[src/rtl/tow_pkg.sv]
// Shared definitions for the tug-of-war speed-round controller: FSM states,
// rope position limits and counter widths.
package tow_pkg;

    localparam int POS_W = 4;
    localparam int CNT_W = 8;
    localparam int LED_N = 9;

    localparam logic [POS_W-1:0] POS_CENTRE = 4'd4;
    localparam logic [POS_W-1:0] POS_MAX    = 4'd8;

    typedef enum logic [2:0] {
        S_IDLE,
        S_COUNTDOWN,
        S_ROUND,
        S_SETTLE,
        S_MOVE,
        S_EXIT,
        S_DONE
    } state_t;

    // One rope step from a round result; a tie outranks a right-ahead flag.
    function automatic logic [POS_W-1:0] pos_step(input logic [POS_W-1:0] p,
                                                  input logic right,
                                                  input logic tie);
        logic [POS_W-1:0] r;
        r = p;
        if (tie)
            r = p;
        else if (right)
            r = (p == POS_MAX) ? p : p + POS_W'(1);
        else
            r = (p == '0) ? p : p - POS_W'(1);
        return r;
    endfunction

endpackage

[src/rtl/tick_timer.sv]
// Loadable down-counter stepped by timebase ticks; done is high at zero.
// Shared by the countdown and round phases of speed_round_ctrl.
module tick_timer
    import tow_pkg::*;
(
    input  logic             clk,
    input  logic             rst,
    input  logic             load,
    input  logic [CNT_W-1:0] value,
    input  logic             tick,
    output logic             done
);

    logic [CNT_W-1:0] count;

    // A load on the same clk as a tick wins, so that tick is never counted.
    always_ff @(posedge clk or posedge rst) begin
        if (rst)
            count <= '0;
        else if (load)
            count <= value;
        else if (tick && count != '0)
            count <= count - CNT_W'(1);
    end

    assign done = (count == '0);

endmodule

[src/rtl/speed_round_ctrl.sv]
// Speed-round sequencer for the tug-of-war game: countdown, push window,
// settle, rope move and counter clear. Define SUDDEN_DEATH_EN to replay a tied
// round straight away without a countdown.
module speed_round_ctrl
    import tow_pkg::*;
#(
    parameter int ROUND_TICKS = 5,
    parameter int CD_TICKS    = 3,
    parameter int SETTLE_CYC  = 2
) (
    input  logic             clk,
    input  logic             rst,
    input  logic             tick,
    input  logic             start,
    input  logic             speed_right,
    input  logic             speed_tie,
    output logic             speedRound,
    output logic             speedExit,
    output logic [POS_W-1:0] pos,
    output logic [LED_N-1:0] led,
    output logic             win_left,
    output logic             win_right,
    output logic             countdown
);

    localparam int SETTLE_W = $clog2(SETTLE_CYC);

    state_t              state, state_next;
    logic                timer_load, timer_done, timer_tick;
    logic [CNT_W-1:0]    timer_value;
    logic [SETTLE_W-1:0] settle_cnt;
`ifdef SUDDEN_DEATH_EN
    logic                tie_seen;
`endif

    always_ff @(posedge clk or posedge rst) begin
        if (rst)
            state <= S_IDLE;
        else
            state <= state_next;
    end

    // NOTE: every output of this block gets a default first, so no path can infer a latch.
    always_comb begin
        state_next  = state;
        timer_load  = 1'b0;
        timer_value = CNT_W'(CD_TICKS);
        case (state)
            S_IDLE, S_DONE: begin
                if (start) begin
                    state_next = S_COUNTDOWN;
                    timer_load = 1'b1;
                end
            end
            S_COUNTDOWN: begin
                if (timer_done) begin
                    state_next  = S_ROUND;
                    timer_load  = 1'b1;
                    timer_value = CNT_W'(ROUND_TICKS);
                end
            end
            S_ROUND:  if (timer_done) state_next = S_SETTLE;
            S_SETTLE: if (settle_cnt == SETTLE_W'(SETTLE_CYC - 1)) state_next = S_MOVE;
            S_MOVE:   state_next = S_EXIT;
            S_EXIT: begin
                if (pos == POS_MAX || pos == '0)
                    state_next = S_DONE;
`ifdef SUDDEN_DEATH_EN
                else if (tie_seen) begin
                    state_next  = S_ROUND;
                    timer_load  = 1'b1;
                    timer_value = CNT_W'(ROUND_TICKS);
                end
`endif
                else begin
                    state_next = S_COUNTDOWN;
                    timer_load = 1'b1;
                end
            end
            default:  state_next = S_IDLE;
        endcase
    end

    always_comb begin
        speedRound = (state == S_ROUND);
        speedExit  = (state == S_EXIT);
        countdown  = (state == S_COUNTDOWN);
        win_right  = (state == S_DONE) && (pos == POS_MAX);
        win_left   = (state == S_DONE) && (pos == '0);
        led        = '0;
        for (int i = 0; i < LED_N; i++)
            led[i] = (pos == POS_W'(i));
    end

    assign timer_tick = tick && (state == S_COUNTDOWN || state == S_ROUND);

    tick_timer u_timer (
        .clk   (clk),
        .rst   (rst),
        .load  (timer_load),
        .value (timer_value),
        .tick  (timer_tick),
        .done  (timer_done)
    );

    always_ff @(posedge clk or posedge rst) begin
        if (rst) begin
            pos        <= POS_CENTRE;
            settle_cnt <= '0;
        end else begin
            if (state == S_MOVE)
                pos <= pos_step(pos, speed_right, speed_tie);
            else if (state == S_DONE && start)
                pos <= POS_CENTRE;
            settle_cnt <= (state == S_SETTLE) ? settle_cnt + SETTLE_W'(1) : '0;
        end
    end

`ifdef SUDDEN_DEATH_EN
    always_ff @(posedge clk or posedge rst) begin
        if (rst)
            tie_seen <= 1'b0;
        else if (state == S_MOVE)
            tie_seen <= speed_tie;
    end
`endif

endmodule

[config.mk]
export PLATFORM = asap7
export DESIGN_NAME = speed_round_ctrl
export DESIGN_NICKNAME = d
export VERILOG_FILES = /design/src/rtl/tow_pkg.sv /design/src/rtl/tick_timer.sv /design/src/rtl/speed_round_ctrl.sv
export SDC_FILE = /design/constraint.sdc
export NUM_CORES = 1
export LEC_CHECK = 0
export ABC_AREA = 1
export BUFFER_PORTS_ARGS = -buffer_cell BUFx4_ASAP7_75t_R
export CORE_MARGIN = 1
export CORE_UTILIZATION = 50
export CORNER = WC
export DETAILED_ROUTE_END_ITERATION = 12
export MAX_ROUTING_LAYER = M5
export PLACE_DENSITY_LB_ADDON = 0.05
export SKIP_LAST_GASP = 1
export SYNTH_ARGS = -nofsm -noshare
export SYNTH_HDL_FRONTEND = slang
export SYNTH_SLANG_ARGS = --single-unit
export TNS_END_PERCENT = 5
[constraint.sdc]
# times in ps, capacitances in fF
create_clock -name clk -period 495 [get_ports clk]
set_clock_uncertainty 5 [all_clocks]
set_input_delay 24.75 -clock clk [delete_from_list [all_inputs] [get_ports clk]]
set_output_delay 24.75 -clock clk [all_outputs]
set_load 10 [all_outputs]
* After elaboration in Yosys (flattened, before gate mapping)
Index checks and enable logic that the tools add are counted.
Word-level totals: bits in registers 16, bits of input ports 6, output and inout bits 18, word-level logic and storage cells 66
Operators by class: add/subtract/negate cells 4, equal/unequal tests 21, mux-type cells 21, reductions and logical operators 16
Operator list (number):
- $mux 4 | 6
- $mux 3 | 7
- $pmux 3 s6 | 1
- $eq 4x3->1 const B | 4
- $mux 8 | 2
- $eq 3x3->1 const B | 3
- $eq 4x2->1 const B | 2
- $logic_not 8->1 | 1
- $reduce_and 4->1 | 2
- $reduce_bool 8->1 | 1
- $sub 8x1->8 const B | 1
- $eq 3x2->1 const B | 2
- $ne 2x2->1 const B | 3
- $ne 3x3->1 const B | 2
- $logic_and 1x1->1 | 5
- $add 4x1->4 const B | 1
- $eq 4x1->1 const B | 1
- $eq 4x4->1 const B | 1
- $logic_not 4->1 | 1
- $mux 1 | 4
- $ne 2x1->1 const B | 2
- $reduce_bool 2->1 | 2
- $sub 4x1->4 const B | 1
- $eq 3x1->1 const B | 1
- 5 further kinds | 6

* Depth between registers and ports, before layout
Gate-level depths: netlist of run 1.
depth in word-level cells 6, depth in mapped cells 9, gate-level depth less buffers 8

* Hierarchy
Synthesis of run 1 repeated with hierarchy kept, for this count alone.
Unflattened totals: cells, all modules 197, area total of the unflattened synthesis 24.276 µm²
Modules (own cells, without submodules):
- speed_round_ctrl | instances 1, cells each 119, area each 14.157 µm²
- tick_timer | instances 1, cells each 78, area each 10.119 µm²

* Worst setup path after synthesis of run 1
OpenSTA, ideal clock, no wires.
path type register -> register, start point reg pos[3], end point reg pos[3], library setup time 13.1 ps, arrival time 437.2 ps, required time 476.9 ps, setup slack 39.7 ps, cell stages (with the launch flop) 7, buffers on the path 1, clock period less this slack 455.3 ps, cells stage by stage DFFASRHQNx1 BUFx2 INVx1 NOR2x1 OA21x2 OAI21x1 OAI21x1
Between the ends: cells in the longest elaborated chain, start to end 5, elaborated cells between the ends (all ways) 12, those cells by class 2 x add/sub; 3 x eq/ne; 5 x mux; 2 x reduce/logical
Ends and longest elaborated chain:
- start, declared | line speed_round_ctrl.sv:19 | output logic [POS_W-1:0] pos,
- start signal, assigned | line speed_round_ctrl.sv:112 | pos <= pos_step(pos, speed_right, speed_tie);
- $sub 4x1->4 or $add 4x1->4 (tied branches) | line tow_pkg.sv:33, tow_pkg.sv:31
- $mux 4, on equally long branches | line tow_pkg.sv:33, tow_pkg.sv:31
- $mux 4 | line tow_pkg.sv:30 | else if (right)
- $mux 4 | line tow_pkg.sv:28 | if (tie)
- $mux 4 | line speed_round_ctrl.sv:111 | if (state == S_MOVE)
Parallel ways exist; a longest one is shown, timed or not. The select of a mux whose other input is x is not followed. A chain may end at the register's enable or synchronous reset.

* Worst setup path in the final report of run 1
start point reg pos[0], end point out win_left
Between the ends: cells in the longest elaborated chain, start to end 2
Ends and longest elaborated chain:
- $logic_not 4->1 | line speed_round_ctrl.sv:89 | win_left = (state == S_DONE) && (pos == '0);
- $logic_and 1x1->1 | line speed_round_ctrl.sv:89
- end, declared | line speed_round_ctrl.sv:21 | output logic win_left,
No other way between the ends.

==> flow_summary_export.csv, run 1 <==
group,metric,value,unit
placement,place_congestion,0.551,
cts,cts_setup_buffers,0,
global_routing,grt_pass1_wl,614,um
placement,io_buffers,23,
worst_setup_path,cp.arrival,419,ps
global_routing,grt-ovfl-total,0,
power_and_ir_drop,switching_share,0.561,
routing,routed.top_layer,"M5",
yosys,synth_warnings,1,
cts,cts-buffers-inserted,3,
layout,fin_cells,258,
placement,hpwl,300,um
run_status,outcome,"complete, no violations",
cts,ctsHoldBuffers,0,
sta,post-route-period-util,0.906,
yosys,synthCells,169,
routing,routed-wl-m4,12,um
sta,finalSetupViolCount,0,
sta,tightest_slew,225,ps
power_and_ir_drop,clockPowerShare,0.059,
yosys,synth_cell_type_count,29,
sta,maxSlewHeadroom,0.298,
sta,timing.setup.tns,0,ps
floorplan,start_util,0.513,
yosys,synth_top_cell_area_share,0.279,
routing,wirelength_m2,149,um
layout,fin_nets,217,
floorplan,rows,24,
global_routing,grt_pass1_vias,1419,
power_and_ir_drop,finalPower,0.000330,W
yosys,synth_area_leader_cell,"DFFASRHQNx1",
power_and_ir_drop,power.switching,0.000185,W
global_routing,track_usage,0.0812,
layout,area_growth,19.9,%
power_and_ir_drop,comb_power_share,0.738,
flow_run,cap_violations,0,
worst_setup_path,critical_path_class,"flip-flop to output port",
power_and_ir_drop,intPower,0.000144,W
layout,diodes,0,
yosys,synth_area_leaders,"DFFASRHQNx1, NAND2x1, NOR2x1, OAI21x1, AOI21x1",
sta,max_freq,2230,MHz
sta,rsz0062_at_grt,"no",
routing,viasPerCell,5.47,
worst_setup_path,critPathRequiredTime,465,ps
floorplan,die_y,8.59,um
cts,clockBufferDepth,2,
routing,ant_nets,0,
routing,wl,356,um
cts,insertion_delay,64,ps
cts,htreeDepth,1,
sta,slew_violations,0,
cts,clk_pin_slew,43,ps
yosys,synth.avg_cell_area,0.129,um^2
routing,wl_m3,186,um
yosys,syn-cell-area,21.7,um^2
power_and_ir_drop,p_seq_frac,0.203,
yosys,synth-seq-area-share,0.279,
routing,wl_per_cell,1.38,um
worst_setup_path,end_kind,"output port",
routing,firstDrtPassIters,2,
routing,drt_iter0_markers,2,
power_and_ir_drop,power_density,12600,nW/um^2
floorplan,dieArea,73.8,um^2
cts,cts_root_buf,"BUFx2",
hold_path,hold_path.class,"primary input to asynchronous set/reset pin",
yosys,ys_seq_elements,16,
worst_setup_path,cp-start-kind,"flip-flop",
layout,drive_above_1_share,0.314,
placement,placed_area,25.7,um^2
power_and_ir_drop,ir_drop,2120,uV
placement,place_inst,254,
cts,cts_resized,0,
layout,final_cell_area,26.1,um^2
routing,drc_errors,0,
cts,clkSinkCount,16,
power_and_ir_drop,leakagePower,295,nW
sta,fin_crit,448,ps
global_routing,grt_max_degree,17,
worst_setup_path,crit_fanout,6,
floorplan,ios,24,
floorplan,core_area,42.3,um^2
routing,dr_total_vias,1412,
floorplan,die_x,8.59,um
cts,cts_tree,"done",
sta,finalHoldViolations,0,
power groups by stage:
stage / combinational (W) / clock [W] / sequential (W)
detailed placement: 0.000244 / 0 / 0.0000680
global route: 0.000254 / 0.0000207 / 0.0000683
CTS: 0.000245 / 0.0000200 / 0.0000671
floorplan: 0.000223 / 0 / 0.0000608
finish: 0.000243 / 0.0000195 / 0.0000669
global placement: 0.000243 / 0 / 0.0000673
metrics by stage:
step	hold WS [ps]	setup slack (ps)	utilization
4_1_cts	17.4	45.0	0.616
5_1_grt	20.9	30.1	0.616
2_1_floorplan	43.3	39.7	-
6_report	17.0	46.5	0.616
3_3_place_gp	85.4	65.8	0.606
3_5_place_dp	86.9	57.7	0.606
kinds of logic (layout without fill, tap and decap cells):
family | Yosys count | count (layout) | share of synthesized area
buffers and inverters | 31 | 57 | 0.0999
AND/OR/NAND/NOR | 84 | 84 | 0.412
AO/OA/AOI/OAI | 32 | 32 | 0.169
other | 1 | 16 | 0.00201
XOR/XNOR | 5 | 5 | 0.0376
flip-flops | 16 | 16 | 0.279
worst paths after layout:
kind                                   from                to  slack (ps)  cells after the start
setup / recovery                     pos[0]          win_left          47                      5
hold / removal                          rst  u_timer.count[0]          17                      2
setup reg to reg                   state[1]          state[2]          54                      7
hold reg to reg            u_timer.count[2]  u_timer.count[2]          86                      1
max in group asynchronous               rst            pos[2]         367                      2
min in group clk                speed_right            pos[3]          22                      4
cells in the mapped netlist (all sizes together):
| library cell | instances |
|---|---|
| AND2 | 10 |
| NOR3 | 3 |
| OAI21 | 12 |
| AND3 | 7 |
| AOI21 | 11 |
| OA21 | 4 |
| AND4 | 3 |
| NAND3 | 8 |
| NAND2 | 31 |
| TIEHI | 1 |
| AOI22 | 1 |
| AOI211 | 1 |
| XNOR2 | 1 |
| AO21 | 3 |
| INV | 26 |
| NOR2 | 22 |
| BUF | 5 |
| XOR2 | 4 |
| DFFASRHQN | 16 |
cell type report:
type	count	area, um^2
Multi-Input combinational cell	121	13.5
Inverter	26	1.41
Fill cell	251	16.3
Tap cell	48	1.40
Tie cell	16	0.700
Clock buffer	4	0.394
Timing Repair Buffer	27	2.64
Sequential cell	16	6.07
critical path: stages (launching register included):
cell         delay [ps]
DFFASRHQNx1         128
NAND2x1              51
INVx1                43
AND2x2               46
AND2x2               30
BUFx4                54
per-layer routing:
layer  vias up  global-route usage
M7           -                   -
M6           0                   -
M5           0              0.0161
M4          15              0.0126
M3          37               0.134
M2         765               0.137
M1         595                   -
state kept, by name, indices dropped and copies added (netlist names):
name / count
state: 3
pos: 4
settle_cnt: 1
u_timer.count: 8
cell usage in the layout, fill, tap and decap left out:
cell	netlist	layout
NAND2x1	26	26
BUFx4	0	23
INVx1	20	20
NOR2x1	18	18
DFFASRHQNx1	16	16
TIEHIx1	1	16
OAI21x1	12	12
AOI21x1	11	11
AND2x2	10	10
NAND3x1	7	7
BUFx2	2	7
AND3x1	6	6
NAND2x2	5	5
XOR2x2	4	4
NOR2x2	4	4
OA21x2	4	4
INVx3	3	3
AO21x1	3	3
NOR3x1	3	3
AND4x1	3	3
AOI22x1	1	1
INVx8	1	1
AND3x4	1	1
NAND3x2	1	1
XNOR2x1	1	1
INVx6	1	1
INVx2	1	1
AOI211x1	1	1
BUFx8	0	1
(Power assumes the default switching activity.)
==> run 2, diff against run 1 <==
--- a/config.mk
+++ b/config.mk
@@ -8,10 +8,9 @@
 export ABC_AREA = 1
 export BUFFER_PORTS_ARGS = -buffer_cell BUFx4_ASAP7_75t_R
 export CORE_MARGIN = 1
-export CORE_UTILIZATION = 50
+export CORE_UTILIZATION = 45
 export CORNER = WC
 export DETAILED_ROUTE_END_ITERATION = 12
-export MAX_ROUTING_LAYER = M5
 export PLACE_DENSITY_LB_ADDON = 0.05
 export SKIP_LAST_GASP = 1
 export SYNTH_ARGS = -nofsm -noshare
==> flow_summary_export.csv, run 2 (synthesis results as in run 1) <==
group,metric,value,unit
routing,drc_errors,0,
layout,drive_above_1_share,0.318,
sta,slew_violations,0,
worst_setup_path,crit_fanout,6,
worst_setup_path,crit_chain,"NAND2x1 -> INVx1 -> AND2x2 -> AND2x2 -> BUFx4",
cts,ctsHoldBuffers,0,
worst_setup_path,path_common_cell,"AND2x2",
routing,viasPerCell,5.66,
sta,finalSetupViolCount,0,
sta,timing.setup.tns,0,ps
worst_setup_path,critPathRequiredTime,465,ps
cts,cts_tree,"done",
sta,tightest_slew,221,ps
floorplan,ios,24,
layout,fill_cells,280,
sta,finalHoldViolations,0,
routing,routed-wl-m4,23,um
worst_setup_path,cp.arrival,423,ps
worst_setup_path,path_depth,5,
worst_setup_path,crit_family,"flip-flops",
power_and_ir_drop,power_density,12600,nW/um^2
worst_setup_path,r2r_end,"u_timer.count[5]",
power_and_ir_drop,ir_drop,2210,uV
worst_setup_path,r2r_cells,7,
power_and_ir_drop,leakagePower,296,nW
routing,ant_nets,0,
worst_setup_path,slowest_delay,129,ps
floorplan,die_x,8.95,um
cts,clkSinkCount,16,
global_routing,track_usage,0.0628,
placement,hpwl,313,um
global_routing,grt_pass1_vias,1421,
worst_setup_path,worst-path-buf-inv,2,
global_routing,grt_max_degree,17,
floorplan,dieArea,80.1,um^2
layout,top_regs,"u_timer.count: 8 flops, pos: 4 flops, state: 3 flops",
cts,cts_resized,0,
cts,cts_setup_buffers,0,
sta,setup_ws,42.4,ps
flow_run,cap_violations,0,
layout,mostFrequentLayoutCells,"NAND2x1, BUFx4, INVx1, NOR2x1",
floorplan,die_y,8.95,um
sta,post-route-period-util,0.914,
cts,cts_root_buf,"BUFx2",
sta,fin_crit,453,ps
routing,wirelength_m2,145,um
cts,clk_pin_slew,45,ps
placement,place_congestion,0.531,
cts,clockBufferDepth,2,
layout,area_growth,20.5,%
layout,final_common_cell,"NAND2x1",
cts,insertion_delay,65,ps
sta,maxSlewHeadroom,0.310,
routing,drt_iter0_markers,12,
run_status,outcome,"complete, no violations",
routing,dr_total_vias,1476,
worst_setup_path,critical_path_class,"flip-flop to output port",
placement,io_buffers,23,
sta,max_freq,2210,MHz
worst_setup_path,rrSetupSlack,64,ps
layout,largest_register_ffs,8,
routing,wl_per_cell,1.41,um
sta,rsz0062_at_grt,"no",
routing,firstDrtPassIters,3,
global_routing,grt_pass1_wl,646,um
global_routing,grt-ovfl-total,0,
floorplan,core_area,46.7,um^2
layout,fin_util,0.562,
cts,cts-buffers-inserted,3,
routing,wl_m3,186,um
layout,fin_nets,218,
floorplan,rows,25,
worst_setup_path,r2r_start,"state[1]",
floorplan,start_util,0.466,
routing,wl,367,um
layout,largest_register,"u_timer.count",
hold_path,hold_path.class,"primary input to asynchronous set/reset pin",
worst_setup_path,cp_slowest_cell,"DFFASRHQNx1",
placement,place_ws,63.6,ps
worst_setup_path,end_kind,"output port",
layout,diodes,0,
worst_setup_path,cp-start-kind,"flip-flop",
cts,htreeDepth,1,
-- run 2: routing by layer --
| metal | global-route usage | share of wire | vias to the layer above |
|---|---|---|---|
| M7 | 0 | 0 | - |
| M5 | 0.0148 | 0.030 | 0 |
| M2 | 0.150 | 0.40 | 794 |
| M6 | 0 | 0 | 0 |
| M1 | - | - | 597 |
| M4 | 0.0152 | 0.063 | 16 |
| M3 | 0.124 | 0.51 | 69 |
-- run 2: per-stage QoR --
| stage | instances | power [W] | hold slack (ps) | instance area (um^2) |
|---|---|---|---|---|
| after global routing | 261 | 0.000345 | 17.9 | 26.2 |
| after detailed placement | 257 | 0.000313 | 88.4 | 25.8 |
| after global placement | 257 | 0.000312 | 86.9 | 25.8 |
| final | 261 | 0.000330 | 14.7 | 26.2 |
| after floorplan | 184 | 0.000284 | 43.3 | 22.4 |
| after CTS | 261 | 0.000333 | 14.8 | 26.2 |
-- run 2: cell type report --
type | count | area, um^2 | share of cell area
Multi-Input combinational cell | 121 | 13.5 | 0.514
Sequential cell | 16 | 6.07 | 0.231
Timing Repair Buffer | 28 | 2.71 | 0.104
Tap cell | 50 | 1.46 | 0.0556
Inverter | 26 | 1.41 | 0.0540
Tie cell | 16 | 0.700 | 0.0267
Clock buffer | 4 | 0.394 | 0.0150
-- run 2: worst max-delay path by stage --
stage                  start  slack, ps          endpoint
finish                pos[0]         42          win_left
global route          pos[0]         21          win_left
CTS                   pos[0]         39          win_left
detailed placement  state[0]         64  u_timer.count[5]
global placement    state[0]         63  u_timer.count[5]
floorplan             pos[3]         40            pos[3]
-- run 2: where the power goes --
part           switching (W)   total, W  internal (W)
clock network     0.00000930  0.0000195     0.0000102
logic               0.000157   0.000245     0.0000877
registers          0.0000187  0.0000658     0.0000471
-- run 2: worst register-to-register path, stage delays in order, from the launching register on --
cell,delay (ps)
DFFASRHQNx1,145
INVx3,35
NAND2x1,34
AOI21x1,45
NAND3x2,82
INVx6,34
AOI21x1,30
NOR2x2,21
==> run 3, diff against run 2 <==
--- a/config.mk
+++ b/config.mk
@@ -15,5 +15,7 @@
 export SKIP_LAST_GASP = 1
 export SYNTH_ARGS = -nofsm -noshare
 export SYNTH_HDL_FRONTEND = slang
+export SYNTH_HIERARCHICAL = 1
+export SYNTH_MINIMUM_KEEP_SIZE = 0
 export SYNTH_SLANG_ARGS = --single-unit
 export TNS_END_PERCENT = 5
==> flow_summary_export.csv, run 3 <==
group,metric,value,unit
run_status,outcome,"complete, no violations",
yosys,synth-seq-area-share,0.250,
layout,final_cell_area,30.9,um^2
yosys,synth_top_cell_area_share,0.250,
cts,cts_root_buf,"BUFx2",
hold_path,hold_path.class,"primary input to asynchronous set/reset pin",
power_and_ir_drop,p_seq_frac,0.166,
floorplan,start_util,0.474,
worst_setup_path,crit_start,"u_timer/count[3]",
layout,drive_above_1_share,0.419,
power_and_ir_drop,power_density,12300,nW/um^2
layout,fin_util,0.605,
yosys,synth.avg_cell_area,0.123,um^2
floorplan,rows,26,
yosys,synth_area_leader_cell,"DFFASRHQNx1",
floorplan,core_area,51.2,um^2
global_routing,track_usage,0.0667,
worst_setup_path,cp_slowest_cell,"DFFASRHQNx1",
sta,tightest_slew,119,ps
worst_setup_path,crit_chain,"NAND2x2 -> NOR2x2 -> NAND2x2 -> INVx1 -> AND2x4 -> OR3x1 -> BUFx6f -> AOI21x1 -> BUFx6f -> NAND2x1 -> OAI21x1",
worst_setup_path,critPathRequiredTime,528,ps
worst_setup_path,critical_path_class,"flip-flop to flip-flop",
worst_setup_path,crit_fanout,8,
sta,slew_violations,0,
sta,post-route-period-util,0.968,
routing,ant_nets,0,
power_and_ir_drop,power.switching,0.000211,W
worst_setup_path,slowest_delay,113,ps
placement,placed_area,29.7,um^2
worst_setup_path,cp.arrival,512,ps
routing,drt_iter0_markers,4,
layout,fin_nets,275,
sta,finalSetupViolCount,0,
cts,cts_tree,"done",
routing,firstDrtPassIters,3,
sta,max_freq,2090,MHz
sta,fin_crit,479,ps
yosys,synth.most_common_cell,"INVx1",
placement,io_buffers,23,
cts,clockBufferDepth,2,
routing,wl,446,um
yosys,synthCells,197,
floorplan,die_x,9.34,um
layout,final_common_cell,"BUFx2",
placement,place_congestion,0.590,
floorplan,ios,24,
yosys,synth_area_leaders,"DFFASRHQNx1, OAI21x1, NAND2x1, NAND2x2, AOI21x1",
yosys,synth_flop_cell,"DFFASRHQNx1",
yosys,synth_cell_type_count,29,
power_and_ir_drop,clockPowerShare,0.037,
cts,clkSinkCount,16,
yosys,syn-cell-area,24.3,um^2
cts,clk_pin_slew,44,ps
global_routing,grt-ovfl-total,0,
global_routing,grt_pass1_wl,766,um
layout,largest_register_ffs,8,
sta,maxSlewHeadroom,0.627,
sta,finalHoldViolations,0,
worst_setup_path,end_kind,"flip-flop",
yosys,synth_warnings,33,
floorplan,dieArea,87.3,um^2
power_and_ir_drop,intPower,0.000169,W
routing,wl_per_cell,1.40,um
global_routing,grt_pass1_vias,1782,
worst_setup_path,r2r_start,"u_timer/count[3]",
power_and_ir_drop,leakagePower,361,nW
power_and_ir_drop,ir_drop,1850,uV
layout,area_growth,27.4,%
floorplan,die_y,9.34,um
yosys,ys_async_sr_fraction,1.00,
cts,insertion_delay,65,ps
yosys,ys_seq_elements,16,
yosys,yosys-top-cells-count,"INVx1, NAND2x1, OAI21x1, NOR2x1, DFFASRHQNx1",
power_and_ir_drop,switching_share,0.554,
layout,largest_register,"u_timer/count",
layout,mostFrequentLayoutCells,"BUFx2, INVx1, BUFx4, NAND2x1, OAI21x1",
power_and_ir_drop,comb_power_share,0.796,
routing,drc_errors,0,
routing,viasPerCell,5.48,
flow_run,cap_violations,0,
routing,dr_total_vias,1749,
placement,hpwl,382,um
layout,diodes,0,
cts,htreeDepth,1,
cts,cts-buffers-inserted,3,
global_routing,grt_max_degree,11,
worst_setup_path,cp-start-kind,"flip-flop",
layout,top_regs,"u_timer/count: 8 flops, pos: 4 flops, state: 3 flops",
## run 3: cell types whose count changed in the layout (fill, tap and decap cells not counted), sizes merged, moves of 2 or more
cell   before  now
BUF        32   58
AND2       10   17
OAI21      12   19
INV        26   31
TIELO       0    5
OR3         0    4
AND4        3    0
NAND2      31   34
NAND3       8    5
NOR2       22   25
OAI22       0    3
AND3        7    5
AOI21      11   13
XOR2        4    2
## run 3: cell type report
| class | count | area (um^2) |
|---|---|---|
| fillers | 283 | 20.2 |
| multi-input cells | 140 | 15.7 |
| flip-flops and latches | 16 | 6.07 |
| repair buffers | 55 | 4.90 |
| inverters | 31 | 1.53 |
| well taps | 52 | 1.52 |
| tie cells | 22 | 0.962 |
| clock buffers | 3 | 0.219 |
## run 3: worst max-delay path, delay by kind of cell, from the launching register on
kind                   cells  cell delay, ps
AO/OA/AOI/OAI              2              37
buffers and inverters      3              96
flip-flops                 1             113
AND/OR/NAND/NOR            6             200
## run 3: worst paths after layout
kind	slack, ps	cells after the start	endpoint
max	16	11	u_timer/count[5]
min	11	3	u_timer/count[1]
max reg2reg	16	11	u_timer/count[5]
min reg2reg	103	1	state[1]
max in group asynchronous	405	3	pos[2]
min in group clk	27	5	pos[3]
## run 3: metal layers
| layer | track usage | wire [um] |
|---|---|---|
| M2 | 0.133 | 164 |
| M3 | 0.147 | 241 |
| M4 | 0.0197 | 31 |
| M5 | 0.0210 | 8 |
| M6 | 0 | 0 |
| M7 | 0 | 0 |
## run 3: power groups by stage
| stage | Clock (W) | Sequential, W | Combinational [W] |
|---|---|---|---|
| detailed placement | 0 | 0.0000642 | 0.000288 |
| CTS | 0.0000145 | 0.0000634 | 0.000293 |
| finish | 0.0000142 | 0.0000632 | 0.000303 |
| global route | 0.0000151 | 0.0000643 | 0.000316 |
| global placement | 0 | 0.0000640 | 0.000285 |
| floorplan | 0 | 0.0000657 | 0.000244 |
## run 3: per-stage QoR
step | cells | worst slack (ps) | setup TNS, ps | hold slack, ps | power (W)
after CTS | 310 | 4.77 | 0 | 10.8 | 0.000371
after floorplan | 216 | -48.6 | -275 | 17.8 | 0.000309
after global placement | 305 | 6.31 | 0 | 66.1 | 0.000349
after detailed placement | 305 | -7.36 | -27.5 | 67.2 | 0.000353
after global routing | 319 | -1.47 | -1.47 | 12.0 | 0.000395
final | 319 | 15.7 | 0 | 10.9 | 0.000381
## run 3: logic make-up after synthesis
family	Yosys count	synth area share
and+or+nand+nor	95	0.420
AOI/OAI and AO/OA	43	0.208
buffers and inverters	38	0.103
DFF	16	0.250
other	3	0.00541
xor gates and xnor gates	2	0.0132
## run 3: repair_timing
action | in CTS | in global routing
setup buffers | 1 | 9
pin swaps | 1 | 3
resized for setup | 4 | 0
hold endpoints to repair | 15 | 0
endpoints found under the setup margin | 6 | 6
hold buffers | 1 | 0
